==> src/rtl/mem_arbiter_pkg.sv <==
// Shared declarations for the unified instruction/data memory arbiter:
// response-owner encoding and the default starvation limit.
package mem_arbiter_pkg;

    // Response owner: which port receives mem_dout in the following cycle
    localparam logic [1:0] OWN_NONE = 2'd0;
    localparam logic [1:0] OWN_IF   = 2'd1;
    localparam logic [1:0] OWN_DM   = 2'd2;

    // Consecutive denied IF cycles before IF is forced ahead of DM
    localparam int STARVE_MAX_DEF = 4;

    // Width of the conflict performance counter
    localparam int PERF_W = 16;

endpackage

==> src/rtl/mem_arbiter_if.sv <==
// Bundle of requester handshakes and memory-side signals for mem_arbiter.
// slave  : the arbiter's view (requests in, grants/responses/memory drive out)
// master : the pipeline + memory view (opposite directions)
interface mem_arbiter_if #(
    parameter int AW = 10,
    parameter int DW = 32
);
    import mem_arbiter_pkg::*;

    // Instruction-fetch port
    logic              if_req;
    logic [AW-1:0]     if_addr;
    logic              if_gnt;
    logic [DW-1:0]     if_rdata;
    logic              if_rvalid;

    // Data port
    logic              dm_req;
    logic              dm_we;
    logic [AW-1:0]     dm_addr;
    logic [DW-1:0]     dm_wdata;
    logic              dm_gnt;
    logic [DW-1:0]     dm_rdata;
    logic              dm_rvalid;

    // Hazard-logic stalls
    logic              stall_if;
    logic              stall_mm;

    // Single-port memory
    logic              mem_en;
    logic              mem_we;
    logic [AW-1:0]     mem_addr;
    logic [DW-1:0]     mem_din;
    logic [DW-1:0]     mem_dout;

    // Performance counter
    logic [PERF_W-1:0] perf_conflicts;

    modport slave (
        input  if_req, if_addr,
        output if_gnt, if_rdata, if_rvalid,
        input  dm_req, dm_we, dm_addr, dm_wdata,
        output dm_gnt, dm_rdata, dm_rvalid,
        output stall_if, stall_mm,
        output mem_en, mem_we, mem_addr, mem_din,
        input  mem_dout,
        output perf_conflicts
    );

    modport master (
        output if_req, if_addr,
        input  if_gnt, if_rdata, if_rvalid,
        output dm_req, dm_we, dm_addr, dm_wdata,
        input  dm_gnt, dm_rdata, dm_rvalid,
        input  stall_if, stall_mm,
        input  mem_en, mem_we, mem_addr, mem_din,
        output mem_dout,
        input  perf_conflicts
    );

endinterface

==> src/rtl/mem_arbiter_starve_counter.sv <==
// Saturating up-counter with clear. Counts consecutive cycles in which the
// fetch port was denied and flags when the count has reached the limit.
module starve_counter (
    input  logic       clk,
    input  logic       rst,
    input  logic       clr_i,
    input  logic       inc_i,
    input  logic [3:0] limit_i,
    output logic       at_lim_o
);

    logic [3:0] cnt_q;
    logic [3:0] cnt_d;

    // Next count: clear wins, otherwise increment until the limit is reached
    always_comb begin
        cnt_d = cnt_q;
        if (clr_i) begin
            cnt_d = 4'd0;
        end else if (inc_i && (cnt_q < limit_i)) begin
            cnt_d = cnt_q + 4'd1;
        end
    end

    // Counter register with synchronous reset
    always_ff @(posedge clk) begin
        if (rst) begin
            cnt_q <= 4'd0;
        end else begin
            cnt_q <= cnt_d;
        end
    end

    assign at_lim_o = (cnt_q == limit_i);

endmodule

==> src/rtl/mem_arbiter.sv <==
// Shares one single-port synchronous memory between the IF and MEM stages.
// DM normally has priority; IF is forced through after STARVE_MAX denials.
// Read data returns one cycle after the grant with a one-cycle valid pulse.
module mem_arbiter
    import mem_arbiter_pkg::*;
#(
    parameter int AW         = 10,
    parameter int DW         = 32,
    parameter int STARVE_MAX = STARVE_MAX_DEF
) (
    input  logic            clk,
    input  logic            rst,
    mem_arbiter_if.slave    bus
);

    localparam logic [3:0] STARVE_LIM = 4'(STARVE_MAX);

    logic              if_gnt;
    logic              dm_gnt;
    logic              at_lim;
    logic              conflict;

    logic [AW-1:0]     addr_q,  addr_d;
    logic [DW-1:0]     din_q,   din_d;
    logic [1:0]        own_q,   own_d;
    logic [DW-1:0]     if_rdata_q;
    logic [DW-1:0]     dm_rdata_q;
    logic [PERF_W-1:0] perf_q;

    // Saturating increment for the performance counter
    function automatic logic [PERF_W-1:0] sat_inc(input logic [PERF_W-1:0] v);
        return (v == {PERF_W{1'b1}}) ? v : v + PERF_W'(1);
    endfunction

    assign conflict = bus.if_req & bus.dm_req;

    // Grant: DM wins a conflict unless IF has been starved up to the limit
    always_comb begin
        if_gnt = 1'b0;
        dm_gnt = 1'b0;
        if (!rst) begin
            if (bus.if_req && (!bus.dm_req || at_lim)) begin
                if_gnt = 1'b1;
            end else if (bus.dm_req) begin
                dm_gnt = 1'b1;
            end
        end
    end

    starve_counter u_starve (
        .clk      (clk),
        .rst      (rst),
        .clr_i    (~bus.if_req | if_gnt),
        .inc_i    (bus.if_req & ~if_gnt),
        .limit_i  (STARVE_LIM),
        .at_lim_o (at_lim)
    );

    // Memory drive: granted port's address/data, otherwise hold last values
    always_comb begin
        addr_d = addr_q;
        din_d  = din_q;
        if (if_gnt) begin
            addr_d = bus.if_addr;
        end else if (dm_gnt) begin
            addr_d = bus.dm_addr;
            din_d  = bus.dm_wdata;
        end
    end

    // Response owner for the following cycle; writes never respond
    always_comb begin
        own_d = OWN_NONE;
        if (if_gnt) begin
            own_d = OWN_IF;
        end else if (dm_gnt && !bus.dm_we) begin
            own_d = OWN_DM;
        end
    end

    // Held memory address/data and response owner
    always_ff @(posedge clk) begin
        if (rst) begin
            addr_q <= '0;
            din_q  <= '0;
            own_q  <= OWN_NONE;
        end else begin
            addr_q <= addr_d;
            din_q  <= din_d;
            own_q  <= own_d;
        end
    end

    // Capture returned read data so it stays visible after the valid pulse
    always_ff @(posedge clk) begin
        if (rst) begin
            if_rdata_q <= '0;
            dm_rdata_q <= '0;
        end else begin
            if (own_q == OWN_IF) begin
                if_rdata_q <= bus.mem_dout;
            end
            if (own_q == OWN_DM) begin
                dm_rdata_q <= bus.mem_dout;
            end
        end
    end

    // Count cycles with both ports requesting, saturating at all ones
    always_ff @(posedge clk) begin
        if (rst) begin
            perf_q <= '0;
        end else if (conflict) begin
            perf_q <= sat_inc(perf_q);
        end
    end

    // Outputs; everything reads as zero while reset is held, which also
    // drops a response pending from the cycle before reset
    assign bus.if_gnt    = if_gnt;
    assign bus.dm_gnt    = dm_gnt;
    assign bus.stall_if  = ~rst & bus.if_req & ~if_gnt;
    assign bus.stall_mm  = ~rst & bus.dm_req & ~dm_gnt;

    assign bus.mem_en    = if_gnt | dm_gnt;
    assign bus.mem_we    = dm_gnt & bus.dm_we;
    assign bus.mem_addr  = rst ? '0 : addr_d;
    assign bus.mem_din   = rst ? '0 : din_d;

    assign bus.if_rvalid = ~rst & (own_q == OWN_IF);
    assign bus.dm_rvalid = ~rst & (own_q == OWN_DM);
    assign bus.if_rdata  = rst ? '0 : ((own_q == OWN_IF) ? bus.mem_dout : if_rdata_q);
    assign bus.dm_rdata  = rst ? '0 : ((own_q == OWN_DM) ? bus.mem_dout : dm_rdata_q);

    assign bus.perf_conflicts = rst ? '0 : perf_q;

endmodule

==> src/flat_wrapper.sv <==
// flat-port wrapper written by rule: the top's interface ports become plain ports
module mem_arbiter_flat import mem_arbiter_pkg::*;
#(
    parameter int AW         = 10,
    parameter int DW         = 32,
    parameter int STARVE_MAX = STARVE_MAX_DEF
)
  (clk, rst, bus_if_req, bus_if_addr, bus_if_gnt, bus_if_rdata, bus_if_rvalid, bus_dm_req, bus_dm_we, bus_dm_addr, bus_dm_wdata, bus_dm_gnt, bus_dm_rdata, bus_dm_rvalid, bus_stall_if, bus_stall_mm, bus_mem_en, bus_mem_we, bus_mem_addr, bus_mem_din, bus_mem_dout, bus_perf_conflicts);
  mem_arbiter_if #(.AW(AW), .DW(DW)) bus_i ();
  input  logic clk;
  input  logic rst;
  input wire logic [$bits(bus_i.if_req)-1:0] bus_if_req;
  input wire logic [$bits(bus_i.if_addr)-1:0] bus_if_addr;
  output wire logic [$bits(bus_i.if_gnt)-1:0] bus_if_gnt;
  output wire logic [$bits(bus_i.if_rdata)-1:0] bus_if_rdata;
  output wire logic [$bits(bus_i.if_rvalid)-1:0] bus_if_rvalid;
  input wire logic [$bits(bus_i.dm_req)-1:0] bus_dm_req;
  input wire logic [$bits(bus_i.dm_we)-1:0] bus_dm_we;
  input wire logic [$bits(bus_i.dm_addr)-1:0] bus_dm_addr;
  input wire logic [$bits(bus_i.dm_wdata)-1:0] bus_dm_wdata;
  output wire logic [$bits(bus_i.dm_gnt)-1:0] bus_dm_gnt;
  output wire logic [$bits(bus_i.dm_rdata)-1:0] bus_dm_rdata;
  output wire logic [$bits(bus_i.dm_rvalid)-1:0] bus_dm_rvalid;
  output wire logic [$bits(bus_i.stall_if)-1:0] bus_stall_if;
  output wire logic [$bits(bus_i.stall_mm)-1:0] bus_stall_mm;
  output wire logic [$bits(bus_i.mem_en)-1:0] bus_mem_en;
  output wire logic [$bits(bus_i.mem_we)-1:0] bus_mem_we;
  output wire logic [$bits(bus_i.mem_addr)-1:0] bus_mem_addr;
  output wire logic [$bits(bus_i.mem_din)-1:0] bus_mem_din;
  input wire logic [$bits(bus_i.mem_dout)-1:0] bus_mem_dout;
  output wire logic [$bits(bus_i.perf_conflicts)-1:0] bus_perf_conflicts;
  assign bus_i.if_req = bus_if_req;
  assign bus_i.if_addr = bus_if_addr;
  assign bus_if_gnt = bus_i.if_gnt;
  assign bus_if_rdata = bus_i.if_rdata;
  assign bus_if_rvalid = bus_i.if_rvalid;
  assign bus_i.dm_req = bus_dm_req;
  assign bus_i.dm_we = bus_dm_we;
  assign bus_i.dm_addr = bus_dm_addr;
  assign bus_i.dm_wdata = bus_dm_wdata;
  assign bus_dm_gnt = bus_i.dm_gnt;
  assign bus_dm_rdata = bus_i.dm_rdata;
  assign bus_dm_rvalid = bus_i.dm_rvalid;
  assign bus_stall_if = bus_i.stall_if;
  assign bus_stall_mm = bus_i.stall_mm;
  assign bus_mem_en = bus_i.mem_en;
  assign bus_mem_we = bus_i.mem_we;
  assign bus_mem_addr = bus_i.mem_addr;
  assign bus_mem_din = bus_i.mem_din;
  assign bus_i.mem_dout = bus_mem_dout;
  assign bus_perf_conflicts = bus_i.perf_conflicts;
  mem_arbiter #(.AW(AW), .DW(DW), .STARVE_MAX(STARVE_MAX)) u_core (.clk(clk), .rst(rst), .bus(bus_i));
endmodule
==> config.mk <==
export PLATFORM = ihp-sg13g2
export DESIGN_NAME = mem_arbiter_flat
export DESIGN_NICKNAME = d
export VERILOG_FILES = /design/src/rtl/mem_arbiter_pkg.sv /design/src/rtl/mem_arbiter_if.sv /design/src/rtl/mem_arbiter_starve_counter.sv /design/src/rtl/mem_arbiter.sv /design/src/flat_wrapper.sv
export SDC_FILE = /design/constraint.sdc
export NUM_CORES = 1
export LEC_CHECK = 0
export BUFFER_PORTS_ARGS = -buffer_cell sg13g2_buf_1
export CAP_MARGIN = 20
export CORE_MARGIN = 30
export CORE_UTILIZATION = 50
export DETAILED_ROUTE_END_ITERATION = 10
export PLACE_DENSITY = 0.92
export SLEW_MARGIN = 20
export SYNTH_ARGS = -nofsm -noshare
export SYNTH_HDL_FRONTEND = slang
export SYNTH_SLANG_ARGS = --single-unit
==> constraint.sdc <==
create_clock -name clk -period 2.5 [get_ports clk]
set_input_delay 0.25 -clock clk [delete_from_list [all_inputs] [get_ports clk]]
set_output_delay 0.25 -clock clk [all_outputs]
set_load 0.05 [all_outputs]
**Word level (Yosys, flattened, before mapping)**

Index checks and enable logic that the tools add are counted.

- Add/sub/neg operators: 2
- $mul: 0
- Divide/modulo/power cells: 0
- Order comparisons: 1
- Equal/unequal tests: 4
- Shift-type cells: 0
- Mux-type cells: 18
- Bitwise logic cells: 16
- Reductions and logical operators: 9

Operators by type and width:

| cell | number |
|---|---|
| $mux 32 | 7 |
| $mux 10 | 3 |
| $add 16x1->16 const B | 1 |
| $eq 16x16->1 const B | 1 |
| $mux 16 | 1 |
| $and 1x1->1 | 9 |
| $mux 1 | 6 |
| $not 1->1 | 5 |
| $add 4x1->4 const B | 1 |
| $eq 4x3->1 const B | 1 |
| $lt 4x3->1 const B | 1 |
| $reduce_or 2->1 | 2 |
| $logic_and 1x1->1 | 3 |
| $eq 2x1->1 const B | 1 |
| $eq 2x2->1 const B | 1 |
| $logic_not 1->1 | 2 |
| $mux 2 | 1 |
| $or 1x1->1 | 2 |
| $reduce_and 2->1 | 1 |
| $logic_or 1x1->1 | 1 |

- Register bits: 128
- Latch bits: 0
- Bits in writable memories: 0
- ROM bits: 0
- Input bits: 89
- Output and inout bits: 130
- Word-level logic and storage cells: 58
- Memories kept: 0

**Logic depth before layout (Yosys ltp)**

Gate-level depths: netlist (run 1).

- Word-level depth: 8
- Mapped depth: 6
- Depth with buffers taken out: 5

**Hierarchy**

A second synthesis (run 1) with hierarchy kept.

- Cells, all modules: 611
- Area total of the unflattened synthesis: 10749.9 µm²

By module, submodules not included:

| module | times used | cells an instance | area each (µm²) | sequential area each (µm²) |
|---|---|---|---|---|
| mem_arbiter | 1 | 570 | 10211.1 | 6074.6 |
| starve_counter | 1 | 41 | 538.8 | 196.0 |

**Worst setup path before layout (run 1)**

Ideal clock, no wire load.

- Path kind: input -> output
- Start: input port bus_dm_req
- End: output port bus_stall_mm
- Data arrival time: 1.405 ns
- Data required time: 2.250 ns
- Path slack: 0.845 ns
- Stages: 5
- Path buffers: 1
- Cells stage by stage: buf_8 -> inv_1 -> a21oi_2 -> nor3_1 -> and2_1

- Cells in the longest elaborated chain, start to end: 7
- Elaborated cells on any way between the ends: 9
- Classes of those cells: 3 x mux; 3 x bitwise; 3 x reduce/logical

RTL lines:

| what | RTL line | RTL |
|---|---|---|
| start: declaration | flat_wrapper.sv:17 | `input wire logic [$bits(bus_i.dm_req)-1:0] bus_dm_req;` |
| $logic_not 1->1 | mem_arbiter.sv:42 | `if (bus.if_req && (!bus.dm_req \|\| at_lim)) begin` |
| $logic_or 1x1->1 | mem_arbiter.sv:42 |  |
| $logic_and 1x1->1 | mem_arbiter.sv:42 |  |
| $mux 1 | mem_arbiter.sv:42 |  |
| $mux 1 | mem_arbiter.sv:41 | `if (!rst) begin` |
| $not 1->1 | mem_arbiter.sv:123 | `assign bus.stall_mm = ~rst & bus.dm_req & ~dm_gnt;` |
| $and 1x1->1 * | mem_arbiter.sv:123 |  |
| end: declaration | flat_wrapper.sv:25 | `output wire logic [$bits(bus_i.stall_mm)-1:0] bus_stall_mm;` |

Mark *: on every way between the ends. The rest lies on a longest branch, timed or not.

**Final worst setup path (run 1)**

- Start: register u_core.u_starve.cnt_q[2]
- End: output port bus_mem_din[28]

- Cells in the longest elaborated chain, start to end: 8
- Elaborated cells on any way between the ends: 10
- Classes of those cells: 1 x eq/ne; 7 x mux; 2 x reduce/logical

RTL lines:

| what | RTL line | RTL |
|---|---|---|
| start: declaration | mem_arbiter_starve_counter.sv:12 | `logic [3:0] cnt_q;` |
| start signal: assignment | mem_arbiter_starve_counter.sv:30 | `cnt_q <= cnt_d;` |
| $eq 4x3->1 * | mem_arbiter_starve_counter.sv:34 | `assign at_lim_o = (cnt_q == limit_i);` |
| $logic_or 1x1->1 * | mem_arbiter.sv:42 |  |
| $logic_and 1x1->1 * | mem_arbiter.sv:42 |  |
| $mux 1 | mem_arbiter.sv:42 |  |
| $mux 1 | mem_arbiter.sv:41 |  |
| $mux 32 | mem_arbiter.sv:65 | `end else if (dm_gnt) begin` |
| $mux 32 * | mem_arbiter.sv:63 | `if (if_gnt) begin` |
| $mux 32 * | mem_arbiter.sv:128 | `assign bus.mem_din = rst ? '0 : din_d;` |
| end: declaration | flat_wrapper.sv:29 | `output wire logic [$bits(bus_i.mem_din)-1:0] bus_mem_din;` |

Marked as above.

==> impl_metrics.yaml, run 1 <==
status:
  status: "finished with violations"
  violations: "max-fanout violations"
worst_hold_path:
  min_to: "u_core.own_q[1]"
  worstHoldStart: "bus_dm_we"
  hold_depth: 2
  hold_class: "in -> reg"
worst_setup_path:
  crit_path_end_kind: "primary output"
  cp.arrival_ns: 1.92
  required_ns: 2.25
  r2r-start: "u_core.u_starve.cnt_q[2]"
  cp-start-kind: "register"
  reg2reg_depth: 6
  crit_type: "reg -> out"
  reg2reg_to: "u_core.din_q[28]"
  crit_path_max_fanout: 8
  ff2ff_setup_slack_ns: 1.04
global_route:
  grt-ovfl-total: 0
  grt_max_degree: 17
  globalRouteTotalUtil_pct: 8.83
  grt_pass1_vias: 5800
  grt_pass1_wl_um: 42000
  antenna_found_initial: 0
finish:
  fin_nets: 1131
  area_growth_pct: 38.0
  mostFrequentLayoutCells: "buf_1 (287), nand2_1 (136), dfrbpq_1 (128), tiehi (128), a21oi_1 (107)"
  num_antenna_cells: 0
  fin_area_um2: 14700
  drive_above_1_share_pct: 5.10
  final_common_cell: "buf_1"
cts:
  cts_tree: "built"
  cts-root-buf: "buf_8"
  numCtsBuffers: 49
  clk-insertion-delay-late_ns: 0.36
  hold_buffers: 0
  cts_resized: 0
  clk_pin_slew_ns: 0.03
  cts_setup_buffers: 0
  clock_path_buffers: 3
  htree_levels: 5
  clock-sinks: 128
floorplan:
  die_w_um: 206
  nWellTaps: 0
  core_um2: 20900
  die_area_um2: 42500
  ioPinCount: 219
  num_rows: 38
  start_util_pct: 51.1
  die_y_um: 206
logic_synthesis:
  yosys_warnings: 1
  ys_types: 26
  yosys.area.top_type: "dfrbpq_1"
  ys_ff_latch: 128
  synth_area_leaders: "dfrbpq_1 (59%), nand2_1 (9.2%), a21oi_1 (9.1%)"
  ys_seq_area_share_pct: 58.8
  syn-cell-area_um2: 10700
  synth_top_area_share_pct: 58.8
  avgSynthCellArea_um2: 16.9
  synthCells: 632
drt:
  drtIter0Drc: 403
  vias_per_cell: 5.45
  antenna_left: 0
  via_count: 5670
  avgRoutedWirePerCell_um: 27.2
  drc: 0
  drt_pass1_iterations: 5
  wirelength_um: 28300
power:
  power.leakage_nw: 481
  p_sw_share_pct: 18.0
  ir_drop_uv: 3960
  power.density_nw_per_um2: 402
  seq_power_share_pct: 48.7
  switching_power_mw: 1.07
  internal-power_mw: 4.85
  comb_power_share_pct: 6.5
  pwr-share-clk_pct: 44.8
timing:
  clock-skew-final_ns: 0.00655
  worstMarginPinSlew_ns: 0.340
  fin_tns_setup_ns: 0
  timing.slew.headroom_pct: 86.4
  fmax_mhz: 462
  drv_slew: 0
  post-route-min-period_ns: 2.17
  setup-violations-final: 0
  hold_viol_final: 0
  drv_fanout: 1
  rsz0062_at_grt: "false"
  fin_crit_sh_pct: 86.7
placed_design:
  portBuffers: 218
  post_dp_cell_area_um2: 13200
  place_congestion: 0.609
  dp_hpwl_um: 22600
run:
  drv_cap: 0
[through the flow]
step           utilization, %  cells  power (mW)  worst slack (ns)  hold slack [ns]
3_3_place_gp             63.3    991        3.27             0.815            0.290
3_5_place_dp             63.3    991        3.28             0.725            0.294
6_report                 70.5   1040        5.92             0.333           0.0547
5_1_grt                  70.5   1040        6.08             0.170           0.0506
2_1_floorplan               -    759        3.15             0.845            0.277
4_1_cts                  70.5   1040        5.94             0.338           0.0472
[worst max path at each step]
stage | from | end | slack, ns | cells after the start
after CTS | u_core.u_starve.cnt_q[2] | bus_mem_din[30] | 0.34 | 7
after global placement | u_core.u_starve.cnt_q[2] | bus_mem_din[23] | 0.81 | 7
after floorplan | bus_dm_req | bus_stall_mm | 0.84 | 5
after global routing | u_core.u_starve.cnt_q[2] | bus_mem_din[25] | 0.17 | 7
after detailed placement | u_core.u_starve.cnt_q[2] | bus_mem_din[23] | 0.72 | 7
final | u_core.u_starve.cnt_q[2] | bus_mem_din[28] | 0.33 | 7
[state kept, by name, summed over array words and instances, names as in the netlist]
signal / flops
u_core.addr_q: 10
u_core.din_q: 32
u_core.dm_rdata_q: 32
u_core.if_rdata_q: 32
u_core.own_q: 2
u_core.perf_q: 16
u_core.u_starve.cnt_q: 4
[layer usage]
metal	GRT usage, %	wire length [um]	up-vias
Metal5	0	0	-
Metal2	21.2	14200	2578
Metal3	14.8	13500	130
Metal4	0.0207	609	0
Metal1	-	-	2962
[cell usage after synthesis, drive strengths merged]
cell / number
nand2: 136
dfrbpq: 128
a21oi: 108
buf: 56
nand3: 43
o21ai: 33
nor2b: 26
nor3: 25
nor2: 20
nand4: 12
inv: 8
a221oi: 7
mux2: 6
nor4: 6
and3: 5
nand2b: 5
and2: 3
a21o: 1
and4: 1
tiehi: 1
xnor2: 1
xor2: 1
[power by group through the flow]
stage / Clock [mW] / Combinational, mW / Sequential [mW]
after global routing: 2.78 / 0.422 / 2.88
after detailed placement: 0 / 0.380 / 2.90
after CTS: 2.68 / 0.384 / 2.88
final: 2.65 / 0.387 / 2.88
after global placement: 0 / 0.373 / 2.90
after floorplan: 0 / 0.257 / 2.90
[critical path, stage by stage (launching register included)]
cell      delay, ns
dfrbpq_1       0.20
nor2b_1        0.20
and3_1         0.26
buf_1          0.20
buf_1          0.22
o21ai_1        0.09
a21oi_1        0.13
buf_1          0.25
[cell type report]
type | instances | area (um2)
flip-flops and latches | 128 | 6270
fillers | 948 | 6160
multi-input cells | 439 | 3890
repair buffers | 288 | 2090
clock buffers | 49 | 1500
tie cells | 128 | 929
inverters | 8 | 43.5
[cells by family (layout without fill, tap and decap cells)]
family	count (synthesis)	after routing	synth area share (%)
xor gates and xnor gates	2	2	0.272
buffers and inverters	64	345	4.73
DFF	128	128	58.8
other	1	128	0.0680
AOI/OAI and AO/OA	149	149	13.1
and+or+nand+nor	282	282	22.1
muxes	6	6	1.02
Note: power is estimated with default switching activity, not from simulation.
==> inputs of run 2 (changes only) <==
--- a/config.mk
+++ b/config.mk
@@ -8,9 +8,10 @@
 export BUFFER_PORTS_ARGS = -buffer_cell sg13g2_buf_1
 export CAP_MARGIN = 20
 export CORE_MARGIN = 30
-export CORE_UTILIZATION = 50
+export CORE_UTILIZATION = 40
+export CTS_CLUSTER_SIZE = 5
 export DETAILED_ROUTE_END_ITERATION = 10
-export PLACE_DENSITY = 0.92
+export PLACE_DENSITY = 0.78
 export SLEW_MARGIN = 20
 export SYNTH_ARGS = -nofsm -noshare
 export SYNTH_HDL_FRONTEND = slang
==> run 2 against run 1 <==
Against the previous run:
- the flow still finishes with violations (max-fanout violations)
- via count shrank 2.2%
- global-route usage shrank 1.5 points
- total power shrank 0.24%
- critical path type unchanged
- fmax grew 1.3%
- largest cell class unchanged
==> impl_metrics.yaml, run 2 (synthesis gave the netlist of run 1 again) <==
status:
  status: "finished with violations"
  violations: "max-fanout violations"
worst_setup_path:
  cp.arrival_ns: 1.89
  cpMostUsedCell: "buf_1"
  critPathSlowestCell: "and3_1"
  crit_path_end_kind: "primary output"
  crit_type: "reg -> out"
  required_ns: 2.25
  crit_path_max_fanout: 8
  cp-start-kind: "register"
  critical_path.max_stage_delay_ns: 0.25
  path_cells: "nor2b_1 > and3_1 > buf_1 > buf_1 > o21ai_1 > a21oi_1 > buf_1"
timing:
  worstMarginPinSlew_ns: 0.392
  hold_viol_final: 0
  fin_crit_sh_pct: 85.6
  rsz0062_at_grt: "false"
  post-route-min-period_ns: 2.14
  timing.slew.headroom_pct: 84.4
  drv_slew: 0
  setup-violations-final: 0
  clock-skew-final_ns: 0.00576
  fin_tns_setup_ns: 0
  drv_fanout: 1
  fmax_mhz: 468
finish:
  drive_above_1_share_pct: 5.28
  final_common_cell: "buf_1"
  fin_nets: 1133
  instances_no_fill: 1042
  fillers: 1477
  fin_area_um2: 14800
  area_growth_pct: 38.3
  reg.largest.list: "u_core.din_q x32, u_core.dm_rdata_q x32, u_core.if_rdata_q x32"
  mostFrequentLayoutCells: "buf_1 (287), nand2_1 (136), dfrbpq_1 (128), tiehi (128), a21oi_1 (107)"
  num_antenna_cells: 0
floorplan:
  num_rows: 43
  die_y_um: 223
  core_um2: 26400
  start_util_pct: 40.4
  ioPinCount: 219
  nWellTaps: 0
  die_w_um: 223
  die_area_um2: 49900
drt:
  via_count: 5545
  wirelength_um: 27800
  drt_pass1_iterations: 4
  drtIter0Drc: 267
  avgRoutedWirePerCell_um: 26.7
  vias_per_cell: 5.32
  drc: 0
  antenna_left: 0
placed_design:
  post-place-cells: 993
  portBuffers: 218
  place_congestion: 0.604
  post_dp_cell_area_um2: 13300
  dp_hpwl_um: 22600
power:
  power.leakage_nw: 809
  power.density_nw_per_um2: 400
  ir_drop_uv: 14600
global_route:
  grt_util_metal2_pct: 17.3
  grt_pass1_wl_um: 41800
  grt_pass1_vias: 5805
  antenna_found_initial: 0
  top_usage_layer: "Metal2"
  grt-ovfl-total: 0
  use_metal4_pct: 0
  grt_max_degree: 17
  grt_use_metal3_pct: 12.5
  globalRouteTotalUtil_pct: 7.32
cts:
  hold_buffers: 0
  clock-sinks: 128
  cts_tree: "built"
  clock_path_buffers: 3
  cts_setup_buffers: 0
  numCtsBuffers: 49
  cts-root-buf: "buf_8"
  clk_pin_slew_ns: 0.02
  clk-insertion-delay-late_ns: 0.37
  cts_resized: 0
  htree_levels: 5
worst_hold_path:
  hold_class: "in -> reg"
run:
  drv_cap: 0
## run 2: layout make-up
cell class	instances	area, um2	area share [%]
clock buffer	49	1500	10.2
inverter	8	43.5	0.295
multi-input combinational	439	3890	26.4
sequential	128	6270	42.5
tie	128	929	6.29
timing repair buffer	290	2120	14.4
## run 2: through the flow
stage	util (%)	total power [mW]	worst slack [ns]	hold WS, ns
after floorplan	-	3.15	0.845	0.277
after global placement	50.1	3.28	0.725	0.289
after detailed placement	50.1	3.28	0.648	0.292
after CTS	55.8	5.93	0.355	0.0461
after global routing	55.8	6.08	0.206	0.0366
final	55.8	5.90	0.361	0.0373
## run 2: path summary, 6_finish.rpt
path	slack, ns	start	cells after the start	endpoint
worst min-delay path	0.04	bus_dm_we	2	u_core.own_q[1]
worst max register to register	1.07	u_core.u_starve.cnt_q[2]	6	u_core.din_q[22]
worst min register to register	0.30	u_core.dm_rdata_q[3]	2	u_core.dm_rdata_q[3]
worst max-delay path	0.36	u_core.u_starve.cnt_q[2]	7	bus_mem_din[25]
## run 2: report_power, final
part / internal, mW / switching (mW)
logic: 0.0932 / 0.292
registers: 2.87 / 0.0137
clock network: 1.89 / 0.745
## run 2: worst max-delay path: cells and delay by family, from the launching register on
family                 cells  cell delay [ns]
DFF                        1             0.20
AOI/OAI and AO/OA          2             0.20
and+or+nand+nor            2             0.48
buffers and inverters      3             0.64
## run 2: per-layer routing
metal   share of wire (%)  vias up  routed length, um
Metal1                  -     2962                  -
Metal2                 50     2502              13900
Metal3                 48       81              13400
Metal4                1.5        0                431
Metal5                  0        -                  0
==> inputs of run 3 (changes only) <==
==> constraint.sdc (replaced) <==
create_clock -name clk -period 2.5 [get_ports clk]
set_input_delay 0.25 -clock clk [delete_from_list [all_inputs] [get_ports clk]]
set_output_delay 0.25 -clock clk [all_outputs]
set_load 0.1 [all_outputs]
==> run 3 against run 2 <==
Against the previous run:
- the flow still finishes with violations (max-fanout violations)
- final area increased by 0.37%
- non-clock buffer count fell by 1
- critical path depth stayed put
- total power up 2.5%
- cell count barely moved
- hold slack worse by 0.0094 ns
- first-iteration DRC count is 18% lower
- die area unchanged
- largest power group unchanged
==> impl_metrics.yaml, run 3 (synthesis gave the netlist of run 1 again) <==
cts:
  cts_tree: "built"
  cts_resized: 0
  clk_pin_slew_ns: 0.02
  cts-root-buf: "buf_8"
  htree_levels: 5
  numCtsBuffers: 49
  clock-sinks: 128
  clk-insertion-delay-late_ns: 0.37
  cts_setup_buffers: 0
  clock_path_buffers: 3
  hold_buffers: 0
floorplan:
  core_um2: 26400
  num_rows: 43
  start_util_pct: 40.4
  die_area_um2: 49900
  ioPinCount: 219
  nWellTaps: 0
  die_w_um: 223
  die_y_um: 223
global_route:
  grt_pass1_wl_um: 41700
  grt_pass1_vias: 5774
  antenna_found_initial: 0
  grt_max_degree: 17
  globalRouteTotalUtil_pct: 7.31
  grt-ovfl-total: 0
power:
  power.density_nw_per_um2: 408
  power.leakage_nw: 805
  ir_drop_uv: 4890
timing:
  drv_fanout: 1
  post-route-min-period_ns: 2.15
  drv_slew: 0
  holdWs_ns: 0.0280
  setup-violations-final: 0
  timing.slew.headroom_pct: 81.1
  clock-skew-final_ns: 0.00413
  hold_viol_final: 0
  fin_crit_sh_pct: 86.1
  rsz0062_at_grt: "false"
  fmax_mhz: 464
  fin_tns_setup_ns: 0
  worstMarginPinSlew_ns: 0.473
worst_setup_path:
  critPathSlowestCell: "buf_1"
  critical_path.max_stage_delay_ns: 0.38
  crit_path_end_kind: "primary output"
  path_cells: "nor2b_1 > and3_1 > buf_2 > buf_1 > o21ai_1 > a21oi_1 > buf_1"
  cp-start-kind: "register"
  critPathTopFamily: "buffers and inverters"
  critPathBufInv: 3
  crit_path_max_fanout: 7
  crit_type: "reg -> out"
  cp.arrival_ns: 1.90
  cpMostUsedCell: "buf_1"
  required_ns: 2.25
finish:
  final_common_cell: "buf_1"
  area_growth_pct: 38.8
  fin_nets: 1132
  fillers: 1490
  fin_area_um2: 14800
  mostFrequentLayoutCells: "buf_1 (244), nand2_1 (136), dfrbpq_1 (128), tiehi (128), a21oi_1 (107)"
  num_antenna_cells: 0
  drive_above_1_share_pct: 9.32
  reg.largest.list: "u_core.din_q x32, u_core.dm_rdata_q x32, u_core.if_rdata_q x32"
drt:
  drc: 0
  wl_metal2_um: 14000
  drtIter0Drc: 220
  wl_metal3_um: 13500
  vias_per_cell: 5.23
  wirelength_um: 27800
  antenna_left: 0
  avgRoutedWirePerCell_um: 26.7
  via_count: 5449
  drt_pass1_iterations: 4
  metal4_length_um: 225
worst_hold_path:
  hold_class: "in -> reg"
placed_design:
  portBuffers: 218
  dp_hpwl_um: 22600
  post_dp_cell_area_um2: 13300
  place_congestion: 0.604
status:
  status: "finished with violations"
  violations: "max-fanout violations"
run:
  drv_cap: 0
==> run 3: cell types whose count changed in the layout (fill, tap and decap cells not counted) <==
cell / change
buf_1: -43
buf_8: -1
buf_2: +43
==> run 3: final cells by class <==
| class | count | area (um2) | area share (%) |
|---|---|---|---|
| clock buffers | 49 | 1500 | 10.2 |
| inverters | 8 | 43.5 | 0.294 |
| multi-input cells | 439 | 3890 | 26.3 |
| flip-flops and latches | 128 | 6270 | 42.3 |
| tie cells | 128 | 929 | 6.27 |
| repair buffers | 289 | 2180 | 14.7 |
==> run 3: worst register-to-register path: cells and delay by family, from the launching register on <==
kind | cells | stage delay (ns)
AND/OR/NAND/NOR | 3 | 0.61
buffers and inverters | 2 | 0.35
flip-flops | 1 | 0.20
AO/OA/AOI/OAI | 1 | 0.08
==> run 3: worst paths after layout <==
kind                                  from                    end  slack [ns]  depth (start not counted)
hold / removal                   bus_dm_we        u_core.own_q[1]        0.03                          2
setup reg to reg  u_core.u_starve.cnt_q[2]       u_core.din_q[14]        1.13                          6
hold reg to reg      u_core.dm_rdata_q[28]  u_core.dm_rdata_q[28]        0.30                          2
setup / recovery  u_core.u_starve.cnt_q[2]        bus_mem_din[27]        0.35                          7
==> run 3: per-stage QoR <==
stage	power (mW)	setup WS [ns]	util (%)	instances
CTS	6.08	0.336	56.0	1041
finish	6.05	0.346	56.0	1041
detailed placement	3.42	0.728	50.3	992
global placement	3.42	0.747	50.3	992
global route	6.23	0.233	56.0	1041
floorplan	3.29	0.202	-	759
==> run 3: per-layer routing <==
| layer | track usage (%) | share of wire, % | vias to the layer above |
|---|---|---|---|
| Metal5 | 0 | 0.014 | - |
| Metal4 | 0 | 0.81 | 4 |
| Metal3 | 12.6 | 49 | 81 |
| Metal2 | 17.1 | 50 | 2401 |
| Metal1 | - | - | 2963 |
==> run 3: power breakdown <==
group          internal [mW]  switching [mW]
registers               2.87          0.0142
clock network           1.89           0.751
logic                 0.0997           0.426
total                   4.86            1.19
